**src/rtl/sync_fifo_param.sv**
```systemverilog
// sync_fifo_param: single-clock FIFO with thresholds, occupancy count and sticky error flags.
// Define SYNC_FIFO_FWFT_EN for first-word-fall-through reads through an output-stage register.
module sync_fifo_param #(
    parameter int DATA_WIDTH = 8,
    parameter int ADDR_WIDTH = 4,
    parameter int AF_THRESH  = 12,
    parameter int AE_THRESH  = 4
) (
    input  logic                  clk,
    input  logic                  rst_n,
    input  logic                  w_en,
    input  logic [DATA_WIDTH-1:0] data_in,
    input  logic                  r_en,
    input  logic                  clr_err,
    output logic [DATA_WIDTH-1:0] data_out,
    output logic                  full,
    output logic                  empty,
    output logic                  almost_full,
    output logic                  almost_empty,
    output logic [ADDR_WIDTH:0]   count,
    output logic                  overflow,
    output logic                  underflow
);
    localparam int DEPTH = 1 << ADDR_WIDTH;
    localparam logic [ADDR_WIDTH:0] DEPTH_W = {1'b1, {ADDR_WIDTH{1'b0}}};
    localparam logic [ADDR_WIDTH:0] AF_W    = AF_THRESH[ADDR_WIDTH:0];
    localparam logic [ADDR_WIDTH:0] AE_W    = AE_THRESH[ADDR_WIDTH:0];

    logic [DATA_WIDTH-1:0] mem [DEPTH];
    logic [ADDR_WIDTH:0]   wr_ptr_q, wr_ptr_d, rd_ptr_q, rd_ptr_d, count_q, count_d;
    logic [DATA_WIDTH-1:0] data_out_q, data_out_d;
    logic                  full_q, full_d, empty_q, empty_d, af_q, af_d, ae_q, ae_d;
    logic                  ovf_q, ovf_d, unf_q, unf_d;
    logic                  wr_acc, rd_acc, mem_we;
`ifdef SYNC_FIFO_FWFT_EN
    logic                  stage_free, mem_empty, load_mem, bypass;
`endif

    always_comb begin
        wr_acc  = w_en && !full_q;
        rd_acc  = r_en && !empty_q;
        count_d = count_q + {{ADDR_WIDTH{1'b0}}, wr_acc} - {{ADDR_WIDTH{1'b0}}, rd_acc};
        ovf_d   = (w_en && full_q) || (ovf_q && !clr_err);
        unf_d   = (r_en && empty_q) || (unf_q && !clr_err);
        af_d    = count_d >= AF_W;
        ae_d    = count_d <= AE_W;
`ifdef SYNC_FIFO_FWFT_EN
        // The output stage refills from memory first; a write into an otherwise empty FIFO bypasses memory.
        stage_free = empty_q || rd_acc;
        mem_empty  = wr_ptr_q == rd_ptr_q;
        load_mem   = stage_free && !mem_empty;
        bypass     = stage_free && mem_empty && wr_acc;
        mem_we     = wr_acc && !bypass;
        wr_ptr_d   = wr_ptr_q + {{ADDR_WIDTH{1'b0}}, mem_we};
        rd_ptr_d   = rd_ptr_q + {{ADDR_WIDTH{1'b0}}, load_mem};
        data_out_d = load_mem ? mem[rd_ptr_q[ADDR_WIDTH-1:0]] : bypass ? data_in : data_out_q;
        empty_d    = stage_free && mem_empty && !wr_acc;
        full_d     = count_d == DEPTH_W;
`else
        mem_we     = wr_acc;
        wr_ptr_d   = wr_ptr_q + {{ADDR_WIDTH{1'b0}}, wr_acc};
        rd_ptr_d   = rd_ptr_q + {{ADDR_WIDTH{1'b0}}, rd_acc};
        data_out_d = rd_acc ? mem[rd_ptr_q[ADDR_WIDTH-1:0]] : data_out_q;
        empty_d    = wr_ptr_d == rd_ptr_d;
        full_d     = (wr_ptr_d ^ rd_ptr_d) == DEPTH_W;
`endif
    end

    always_ff @(posedge clk) begin
        if (mem_we) mem[wr_ptr_q[ADDR_WIDTH-1:0]] <= data_in;
    end

    always_ff @(posedge clk or negedge rst_n) begin
        if (!rst_n) begin
            wr_ptr_q   <= '0;
            rd_ptr_q   <= '0;
            count_q    <= '0;
            data_out_q <= '0;
            full_q     <= 1'b0;
            empty_q    <= 1'b1;
            af_q       <= 1'b0;
            ae_q       <= 1'b1;
            ovf_q      <= 1'b0;
            unf_q      <= 1'b0;
        end else begin
            wr_ptr_q   <= wr_ptr_d;
            rd_ptr_q   <= rd_ptr_d;
            count_q    <= count_d;
            data_out_q <= data_out_d;
            full_q     <= full_d;
            empty_q    <= empty_d;
            af_q       <= af_d;
            ae_q       <= ae_d;
            ovf_q      <= ovf_d;
            unf_q      <= unf_d;
        end
    end

    assign data_out     = data_out_q;
    assign full         = full_q;
    assign empty        = empty_q;
    assign almost_full  = af_q;
    assign almost_empty = ae_q;
    assign count        = count_q;
    assign overflow     = ovf_q;
    assign underflow    = unf_q;
endmodule
```
**config.mk**
```make
export PLATFORM = asap7
export DESIGN_NAME = sync_fifo_param
export DESIGN_NICKNAME = d
export VERILOG_FILES = /design/src/rtl/sync_fifo_param.sv
export SDC_FILE = /design/constraint.sdc
export NUM_CORES = 1
export LEC_CHECK = 0
export BUFFER_PORTS_ARGS = -buffer_cell BUFx2_ASAP7_75t_R
export CAP_MARGIN = 20
export CORE_MARGIN = 1
export CORE_UTILIZATION = 29
export CORNER = BC
export DETAILED_ROUTE_END_ITERATION = 8
export HOLD_SLACK_MARGIN = 10.0
export PLACE_DENSITY_LB_ADDON = 0.2
export SLEW_MARGIN = 10
export SYNTH_ARGS = -nofsm -noshare
export SYNTH_HDL_FRONTEND = slang
export SYNTH_SLANG_ARGS = --single-unit
```
**constraint.sdc**
```tcl
# times in ps, capacitances in fF
create_clock -name clk -period 330 [get_ports clk]
set_clock_uncertainty 10 [all_clocks]
set_input_delay 66 -clock clk [delete_from_list [all_inputs] [get_ports clk]]
set_output_delay 66 -clock clk [all_outputs]
set_load 1 [all_outputs]
```
==> flow_summary.yaml, run 1 <==
cts:
  cts.sinks: 157
  cts.clk_slew.worst_paths_ps: 12
  cts_tree: "built"
  cts-buffers-inserted: 17
  root_buffer: "BUFx4"
  clk_path_buf_depth: 2
  cts.htree.levels: 4
  clk_latency_ps: 65
detailed_routing:
  first_pass_iters: 2
  vias: 7328
  wl_per_cell_um: 2.43
  drc_errors: 0
  via_per_inst: 7.17
  drtIter0Drc: 175
  ant_nets: 0
  routed_wl_um: 2480
synth:
  synth_comb_area_leader: "compound AO/OA/AOI/OAI gates"
  synth_top_area_share_pct: 34.1
  synth_seq_area_share_pct: 44.1
  yosys_warnings: 1
  syn_area_per_cell_um2: 0.132
  synth_fa_ha_area_share_pct: 0.186
  ys_types: 37
  ys_ff_latch: 157
  synth.most_common_cell: "NAND2x1"
  synthXorXnorAreaFrac_pct: 2.95
  synth.area.top_cells: "DFFHQNx1 (34%), NAND2x1 (11%), DFFASRHQNx1 (10%), OA211x2 (7.7%), OA21x2 (6.9%)"
  yosys-top-cells-count: "NAND2x1 (132), DFFHQNx1 (128), INVx1 (90)"
  synthSimpleGateAreaFrac_pct: 21.2
  synth_compound_area_share_pct: 22.8
  synthFlopType: "DFFHQNx1"
  synth-async-reset-ratio_pct: 18.5
  synthCells: 828
  synth_area_leader_cell: "DFFHQNx1"
  netlist_area_um2: 110
layout:
  syn_to_final_growth_pct: 8.97
  drive_gt1_share_pct: 30.6
  diodes: 0
  final_util_pct: 32.1
  nets: 881
critical_path:
  rr_endpoint: "almost_empty$_DFF_PN1_"
  r2r.worst_path.cells: 8
  crit_buf_inv: 0
  cp_slowest_cell: "DFFASRHQNx1"
  crit_path_cell_trace: "AND2x2 -> XNOR2x2 -> NOR2x1 -> FAx1 -> AND4x1 -> AO21x1 -> XNOR2x2 -> NOR3x1"
  crit_family: "simple AND/OR/NAND/NOR gates"
  cp.required_ps: 368
  cp_max_fo: 8
  max_stage_delay_ps: 58
  crit_path_start_kind: "flip-flop"
  cp-end-kind: "flip-flop"
  rrSetupSlack_ps: 68
  path_class: "flip-flop to flip-flop"
  r2r-start: "full$_DFF_PN0_"
  crit_arrival_ps: 300
  cp_common_cell: "XNOR2x2"
global_route:
  grtUsageTotal_pct: 6.58
  grt_pass1_wl_um: 3650
  grt_max_degree: 30
  grt_pass1_vias: 6290
  overflow: 0
sta:
  finalCritPeriodShare_pct: 79.3
  setup_tns_ps: 0
  fmax_ghz: 3.82
  drv_slew: 0
  worst_pin_slew_ps: 128
  relSlewSlack_pct: 59.9
  rsz0062_at_grt: "false"
  min_period_ps: 262
  finalSetupViolations: 0
  hold_viol: 0
  worst_slack_ps: 68.4
place:
  dp_hpwl_um: 1620
  pre_cts_ws_ps: 48.5
  gp_congestion: 0.549
  io_buffers: 31
floorplanning:
  fp.dieH_um: 21.4
  dieArea_um2: 459
  fp.coreArea_um2: 372
  io_pins: 32
  die_w_um: 21.4
  initial_core_util_pct: 29.5
  floorplan.rows: 71
min_path:
  hold_path_end: "overflow$_DFF_PN0_"
  holdPathStages: 2
  worstHoldPathType: "input port to flip-flop"
  min-delay-start: "w_en"
pwr:
  leakagePower_uw: 0.0696
  p_per_area_nw_per_um2: 35500
  ir_drop_mv: 6.09
flow_run:
  drv_cap: 0
status:
  status: "finished, final reports clean"
worst max path at each step:
stage	from	endpoint	slack (ps)	cells past startpoint
2_1_floorplan	r_en	almost_empty$_DFF_PN1_	71	8
3_3_place_gp	w_en	almost_empty$_DFF_PN1_	49	9
3_5_place_dp	w_en	almost_empty$_DFF_PN1_	49	9
4_1_cts	full$_DFF_PN0_	almost_empty$_DFF_PN1_	69	8
5_1_grt	wr_ptr_q[0]$_DFF_PN0_	mem[13][1]$_DFFE_PP_	59	5
6_report	full$_DFF_PN0_	almost_empty$_DFF_PN1_	68	8
per-stage QoR:
step / instances / total power (µW) / hold WS (ps) / cell area, µm²
floorplan: 856 / 3330 / 30.2 / 111
global placement: 986 / 3510 / 34.5 / 113
detailed placement: 986 / 3510 / 34.8 / 113
CTS: 1022 / 4260 / 11.8 / 119
global route: 1022 / 4380 / 11.5 / 119
finish: 1022 / 4240 / 15.1 / 119
cells in the final DEF (no fill, tap or decap), types with 2 or more instances in the layout:
cell type    instances
BUFx12               3
AO22x1               3
AND2x2              13
BUFx2               38
BUFx10              16
AOI21x1              2
XOR2x2               4
BUFx6f               3
INVx1               90
OA211x2             72
INVx3                4
XNOR2x2             14
OR5x1               11
AND3x1              29
DFFASRHQNx1         29
BUFx3               13
OR4x1                3
OA21x2              74
OA31x2               2
BUFx24               2
NOR2x1              38
NAND2x1            132
OR3x1               16
AO21x1              85
TIEHIx1             29
AND4x1              10
OR2x2                2
BUFx4f               2
DFFHQNx1           128
flip-flops by register name, indices dropped and copies added (netlist names):
| register | count |
|---|---|
| almost_empty | 1 |
| almost_full | 1 |
| count | 5 |
| data_out | 8 |
| empty | 1 |
| full | 1 |
| mem | 128 |
| overflow | 1 |
| rd_ptr_q | 5 |
| underflow | 1 |
| wr_ptr_q | 5 |
kinds of logic (layout without fill, tap and decap cells):
kind of cell / count (synthesis) / count (layout)
xor gates and xnor gates: 20 / 20
adders and majority gates: 1 / 1
buffers and inverters: 150 / 174
other: 1 / 29
and+or+nand+nor: 258 / 258
DFF: 157 / 157
AOI/OAI and AO/OA: 241 / 241
power by group:
group          total, µW  switching (µW)  internal [µW]
Sequential          1640             275           1360
Clock                753             290            463
Combinational       1850             837           1010
layout make-up:
type | instances | area, µm²
fillers | 1770 | 252
multi-input cells | 520 | 51.7
flip-flops and latches | 157 | 48.3
clock buffers | 27 | 5.39
well taps | 142 | 4.14
repair buffers | 51 | 4.13
inverters | 91 | 4.01
tie cells | 29 | 1.27
clock inverters | 5 | 0.437
routing by layer:
layer  wire length, µm  GRT usage (%)  vias up
M1                   -              -     2820
M2                1120           16.0     4192
M3                1200           13.0      276
M4                 122           1.56       40
M5                  41           1.50        0
M6                   0              0        0
M7                   0              0        -
what timing repair did:
| item | in CTS | in global routing |
|---|---|---|
| endpoints found under the hold margin | 13 | 0 |
| hold buffers | 4 | 0 |
| endpoints found under the setup margin | 0 | 0 |
| resized for setup | 0 | 0 |
| setup buffers | 0 | 0 |
(Power assumes the default switching activity.)
==> run 2, diff against run 1 <==
==> constraint.sdc (replaced) <==
# times in ps, capacitances in fF
create_clock -name clk -period 250 [get_ports clk]
set_clock_uncertainty 10 [all_clocks]
set_input_delay 50 -clock clk [delete_from_list [all_inputs] [get_ports clk]]
set_output_delay 50 -clock clk [all_outputs]
set_load 1 [all_outputs]
==> run 2 against run 1 <==
Compared with the run above: core utilization increased by 0.82 points; setup slack got worse by 64 ps; cell count increased by 3.0%; die area did not move; clock power grew 26%; critical path type unchanged; critical path depth down 3; largest cell class unchanged; sequential power rose by 30%; power rose by 33%; sequential share of layout area shrank 1.0 points; combinational power is 38% higher.
==> flow_summary.yaml, run 2 (synthesized netlist as in run 1, its figures left out) <==
status:
  status: "finished, final reports clean"
detailed_routing:
  first_pass_iters: 4
  wl_m4_um: 128
  m3_length_um: 1210
  ant_nets: 0
  routed_wl_um: 2500
  vias: 7438
  drc_errors: 0
  wl_per_cell_um: 2.38
  m2_length_um: 1140
  via_per_inst: 7.06
  drtIter0Drc: 209
critical_path:
  crit_arrival_ps: 293
  cp_max_fo: 56
  cp.required_ps: 297
  rrSetupSlack_ps: 4
  cp_slowest_cell: "DFFASRHQNx1"
  path_class: "flip-flop to flip-flop"
  r2r-start: "rd_ptr_q[1]$_DFF_PN0_"
  crit_cells: 5
  crit_buf_inv: 1
  rr_endpoint: "data_out[4]$_DFFE_PN0P_"
  endpoint: "data_out[4]$_DFFE_PN0P_"
  cp_common_cell: "OA211x2"
  cp-startpoint: "rd_ptr_q[1]$_DFF_PN0_"
  crit_path_cell_trace: "BUFx24 -> OA211x2 -> OR3x1 -> AO21x1 -> OA211x2"
  crit_path_start_kind: "flip-flop"
  crit_family: "compound AO/OA/AOI/OAI gates"
  max_stage_delay_ps: 53
  cp-end-kind: "flip-flop"
  r2r.worst_path.cells: 5
sta:
  min_period_ps: 246
  relSlewSlack_pct: 67.8
  hold_viol: 0
  finalSetupViolations: 0
  fmax_ghz: 4.06
  drv_slew: 0
  rsz0062_at_grt: "false"
  worst_pin_slew_ps: 103
  worst_slack_ps: 3.98
  setup_tns_ps: 0
  finalCritPeriodShare_pct: 98.4
cts:
  cts_setup_buffers: 0
  clk_path_buf_depth: 2
  cts.sinks: 157
  cts.clk_slew.worst_paths_ps: 13
  root_buffer: "BUFx4"
  clk_latency_ps: 64
  cts-buffers-inserted: 17
  cts.htree.levels: 4
  cts_resized: 0
  cts_tree: "built"
min_path:
  worstHoldPathType: "input port to flip-flop"
pwr:
  ir_drop_mv: 9.18
  leakagePower_uw: 0.0726
  p_per_area_nw_per_um2: 46000
layout:
  syn_to_final_growth_pct: 11.8
  drive_gt1_share_pct: 32.9
  nets: 912
  largest_reg_flops: 128
  final_common_cell: "NAND2x1"
  mostFrequentLayoutCells: "NAND2x1 (132), DFFHQNx1 (128), INVx1 (90), AO21x1 (85), OA21x2 (74)"
  diodes: 0
floorplanning:
  fp.coreArea_um2: 372
  floorplan.rows: 71
  initial_core_util_pct: 29.5
  dieArea_um2: 459
  fp.dieH_um: 21.4
  die_w_um: 21.4
  io_pins: 32
place:
  pre_cts_ws_ps: 3.18
  gp_congestion: 0.556
  io_buffers: 31
  dp_hpwl_um: 1650
global_route:
  grt_max_degree: 57
  grtUsageTotal_pct: 6.64
  grt_pass1_vias: 6434
  overflow: 0
  grt_pass1_wl_um: 3710
flow_run:
  drv_cap: 0
run 2: cell type report:
cell class	count	area, µm²
inverters	91	4.01
well taps	142	4.14
clock inverters	10	1.11
tie cells	29	1.27
flip-flops and latches	157	48.3
fillers	1725	249
multi-input cells	520	51.7
repair buffers	82	7.33
clock buffers	22	4.58
run 2: how the worst min path moves through the flow:
stage	to	slack, ps	from	cells past startpoint
global placement	mem[7][4]$_DFFE_PP_	35	mem[7][4]$_DFFE_PP_	2
floorplan	almost_empty$_DFF_PN1_	14	rst_n	0
finish	mem[3][4]$_DFFE_PP_	13	data_in[4]	2
CTS	mem[3][6]$_DFFE_PP_	10	data_in[6]	2
detailed placement	mem[6][3]$_DFFE_PP_	35	mem[6][3]$_DFFE_PP_	2
global route	mem[3][4]$_DFFE_PP_	11	data_in[4]	2
run 2: per-stage QoR:
stage               utilization, %  area, µm²  instances  hold WS (ps)  power, µW
finish                        32.9        122       1053          12.8       5640
global route                  32.9        122       1053          11.3       5820
CTS                           32.9        122       1051          10.3       5650
detailed placement            31.1        116       1007          34.7       4710
global placement              31.1        116       1007          34.6       4710
floorplan                        -        111        856          14.2       4390
run 2: worst register-to-register path: stages, from the launching register on:
cell         delay, ps
DFFASRHQNx1         53
BUFx24              29
OA211x2             75
OR3x1               24
AO21x1              21
OA211x2             28
run 2: power by group:
part           internal, µW  total, µW  switching (µW)  leakage (µW)
combinational          1400       2560            1150        0.0451
sequential             1800       2130             329        0.0224
clock                   542        950             409       0.00507
run 2: what timing repair did:
action / 4_1_cts / 5_1_grt
endpoints found under the hold margin: 32 / 2
setup endpoints to repair: 0 / 0
hold buffers: 12 / 2
run 2: routing by layer:
metal	vias to the layer above	part of all wire (%)	track usage (%)
M6	0	0	0
M5	0	1.3	1.24
M1	2883	-	-
M4	39	5.1	1.67
M2	4245	45	16.4
M7	-	0	0
M3	271	48	13.1
==> run 3, diff against run 2 <==
--- a/config.mk
+++ b/config.mk
@@ -12,6 +12,7 @@
 export CORNER = BC
 export DETAILED_ROUTE_END_ITERATION = 8
 export HOLD_SLACK_MARGIN = 10.0
+export MAX_ROUTING_LAYER = M5
 export PLACE_DENSITY_LB_ADDON = 0.2
 export SLEW_MARGIN = 10
 export SYNTH_ARGS = -nofsm -noshare
==> constraint.sdc (replaced) <==
# times in ps, capacitances in fF
create_clock -name clk -period 200 [get_ports clk]
set_clock_uncertainty 10 [all_clocks]
set_input_delay 40 -clock clk [delete_from_list [all_inputs] [get_ports clk]]
set_output_delay 40 -clock clk [all_outputs]
set_load 1 [all_outputs]
==> run 3 against run 2 <==
Compared with the run above: first-iteration DRC count down 19%; largest power group unchanged; routed wire length increased by 4.0%; fmax grew 12%; the flow now finishes with violations (negative setup slack); die area unchanged; sequential share of layout area fell by 2.8 points; clock power grew 44%.
==> flow_summary.yaml, run 3 (synthesized netlist as in run 1, its figures left out) <==
layout:
  final_util_pct: 35.5
  regArea_um2: 48.3
  fillers: 1764
  largest_reg_flops: 128
  mostFrequentLayoutCells: "DFFHQNx1 (128), NAND2x1 (119), INVx1 (88), AO21x1 (85), OA21x2 (74)"
  multi_input_area_um2: 52.9
  nets: 971
  syn_to_final_growth_pct: 20.4
  diodes: 0
  drive_gt1_share_pct: 39.3
  final_common_cell: "DFFHQNx1"
sta:
  drv_slew: 0
  setup_tns_ps: -211
  fin_hold_ws_ps: 13.0
  hold_viol: 0
  fmax_ghz: 4.55
  finalCritPeriodShare_pct: 110
  relSlewSlack_pct: 67.7
  worst_slack_ps: -20.0
  worst_pin_slew_ps: 103
  min_period_ps: 220
  rsz0062_at_grt: "true"
  finalSetupViolations: 19
global_route:
  grt_pass1_vias: 6788
  use_m2_pct: 16.5
  grt_max_degree: 30
  overflow: 0
  grt_pass1_wl_um: 3780
  grtUsageTotal_pct: 8.76
  grt.busiest_layer: "M2"
  grtUsagem4_pct: 1.67
  globalRoutem3Util_pct: 13.2
critical_path:
  rr_endpoint: "data_out[3]$_DFFE_PN0P_"
  max_stage_delay_ps: 42
  cp_slowest_cell: "DFFASRHQNx1"
  r2r-start: "rd_ptr_q[1]$_DFF_PN0_"
  rrSetupSlack_ps: -20
  crit_path_cell_trace: "BUFx6f -> BUFx12f -> NAND2x1 -> OA211x2 -> OR3x1 -> AO21x1 -> OA211x2"
  r2r.worst_path.cells: 7
  cp_max_fo: 14
  cp.required_ps: 247
  crit_path_start_kind: "flip-flop"
  cp-end-kind: "flip-flop"
  path_class: "flip-flop to flip-flop"
  cp_common_cell: "OA211x2"
  crit_arrival_ps: 267
cts:
  cts.sinks: 157
  cts-buffers-inserted: 17
  clk_latency_ps: 64
  cts.clk_slew.worst_paths_ps: 13
  cts.htree.levels: 4
  cts_tree: "built"
  root_buffer: "BUFx4"
  clk_path_buf_depth: 2
pwr:
  pwr-share-seq_pct: 34.2
  leakagePower_uw: 0.0831
  intPower_uw: 5210
  clkPwrFrac_pct: 17.8
  combPwrFrac_pct: 47.9
  ir_drop_mv: 9.85
  power.switching_uw: 2460
  finalPower_uw: 7660
  swShare_pct: 32.1
  p_per_area_nw_per_um2: 58100
detailed_routing:
  via_per_inst: 6.87
  drc_errors: 0
  m3_length_um: 1250
  first_pass_iters: 4
  vias: 7639
  drtIter0Drc: 170
  routed_wl_um: 2600
  wl_per_cell_um: 2.34
  wl_m4_um: 128
  ant_nets: 0
  m2_length_um: 1180
floorplanning:
  initial_core_util_pct: 29.5
  fp.dieH_um: 21.4
  die_w_um: 21.4
  dieArea_um2: 459
  fp.coreArea_um2: 372
  io_pins: 32
  floorplan.rows: 71
min_path:
  min-delay-start: "data_in[7]"
  holdPathStages: 3
  hold_path_end: "mem[1][7]$_DFFE_PP_"
  worstHoldPathType: "input port to flip-flop"
place:
  pre_cts_ws_ps: -31.1
  dp_hpwl_um: 1720
  gp_congestion: 0.608
  io_buffers: 31
flow_run:
  drv_cap: 0
status:
  status: "complete, but fails checks"
  failed_checks: "negative setup slack"
-- run 3: cell types whose count changed in the layout (fill, tap and decap cells not counted), sizes merged --
cell / before / now
BUF: 104 / 168
INV: 100 / 96
CKINVDC: 1 / 0
-- run 3: worst max-delay path by stage --
stage / slack [ps] / to / cells after the start / startpoint
2_1_floorplan: -45 / almost_empty$_DFF_PN1_ / 8 / full$_DFF_PN0_
3_3_place_gp: -32 / almost_empty$_DFF_PN1_ / 9 / r_en
3_5_place_dp: -31 / almost_empty$_DFF_PN1_ / 9 / r_en
4_1_cts: -19 / almost_empty$_DFF_PN1_ / 8 / empty$_DFF_PN1_
5_1_grt: -26 / data_out[3]$_DFFE_PN0P_ / 7 / rd_ptr_q[1]$_DFF_PN0_
6_report: -20 / data_out[3]$_DFFE_PN0P_ / 7 / rd_ptr_q[1]$_DFF_PN0_
-- run 3: repair_timing --
item / CTS / global route
hold endpoints to repair: 139 / 0
hold buffers: 18 / 0
setup buffers: 7 / 9
endpoints found under the setup margin: 42 / 112
gates resized for setup: 17 / 31
pin swaps: 7 / 4
cloned: 1 / 7
-- run 3: final cells by class --
| cell class | count | share of cell area, % |
|---|---|---|
| Timing Repair Buffer | 141 | 11.2 |
| Tie cell | 29 | 0.961 |
| Clock buffer | 27 | 4.64 |
| Clock inverter | 5 | 0.265 |
| Tap cell | 142 | 3.14 |
| Multi-Input combinational cell | 520 | 40.1 |
| Inverter | 91 | 3.07 |
| Sequential cell | 157 | 36.6 |
-- run 3: power by group through the flow --
stage / Sequential [µW] / Combinational, µW / Clock [µW]
2_1_floorplan: 2640 / 2870 / 0
3_3_place_gp: 2670 / 3390 / 0
3_5_place_dp: 2670 / 3400 / 0
4_1_cts: 2630 / 3520 / 1380
5_1_grt: 2660 / 3830 / 1420
6_report: 2620 / 3670 / 1370
-- run 3: layer usage --
layer	vias up	part of all wire [%]
M5	0	1.5
M4	39	4.9
M1	3001	-
M2	4355	45
M7	-	0
M3	244	48
M6	0	0
-- run 3: critical path, delay by kind of cell, from the launching register on --
kind,cells,cell delay (ps)
AO/OA/AOI/OAI,3,74
flip-flops,1,42
buffers and inverters,2,41
AND/OR/NAND/NOR,2,29
-- run 3: stage by stage --
step                instances  cell area [µm²]
floorplan                 856              111
global placement         1039              120
detailed placement       1039              120
CTS                      1097              129
global route             1112              132
finish                   1112              132
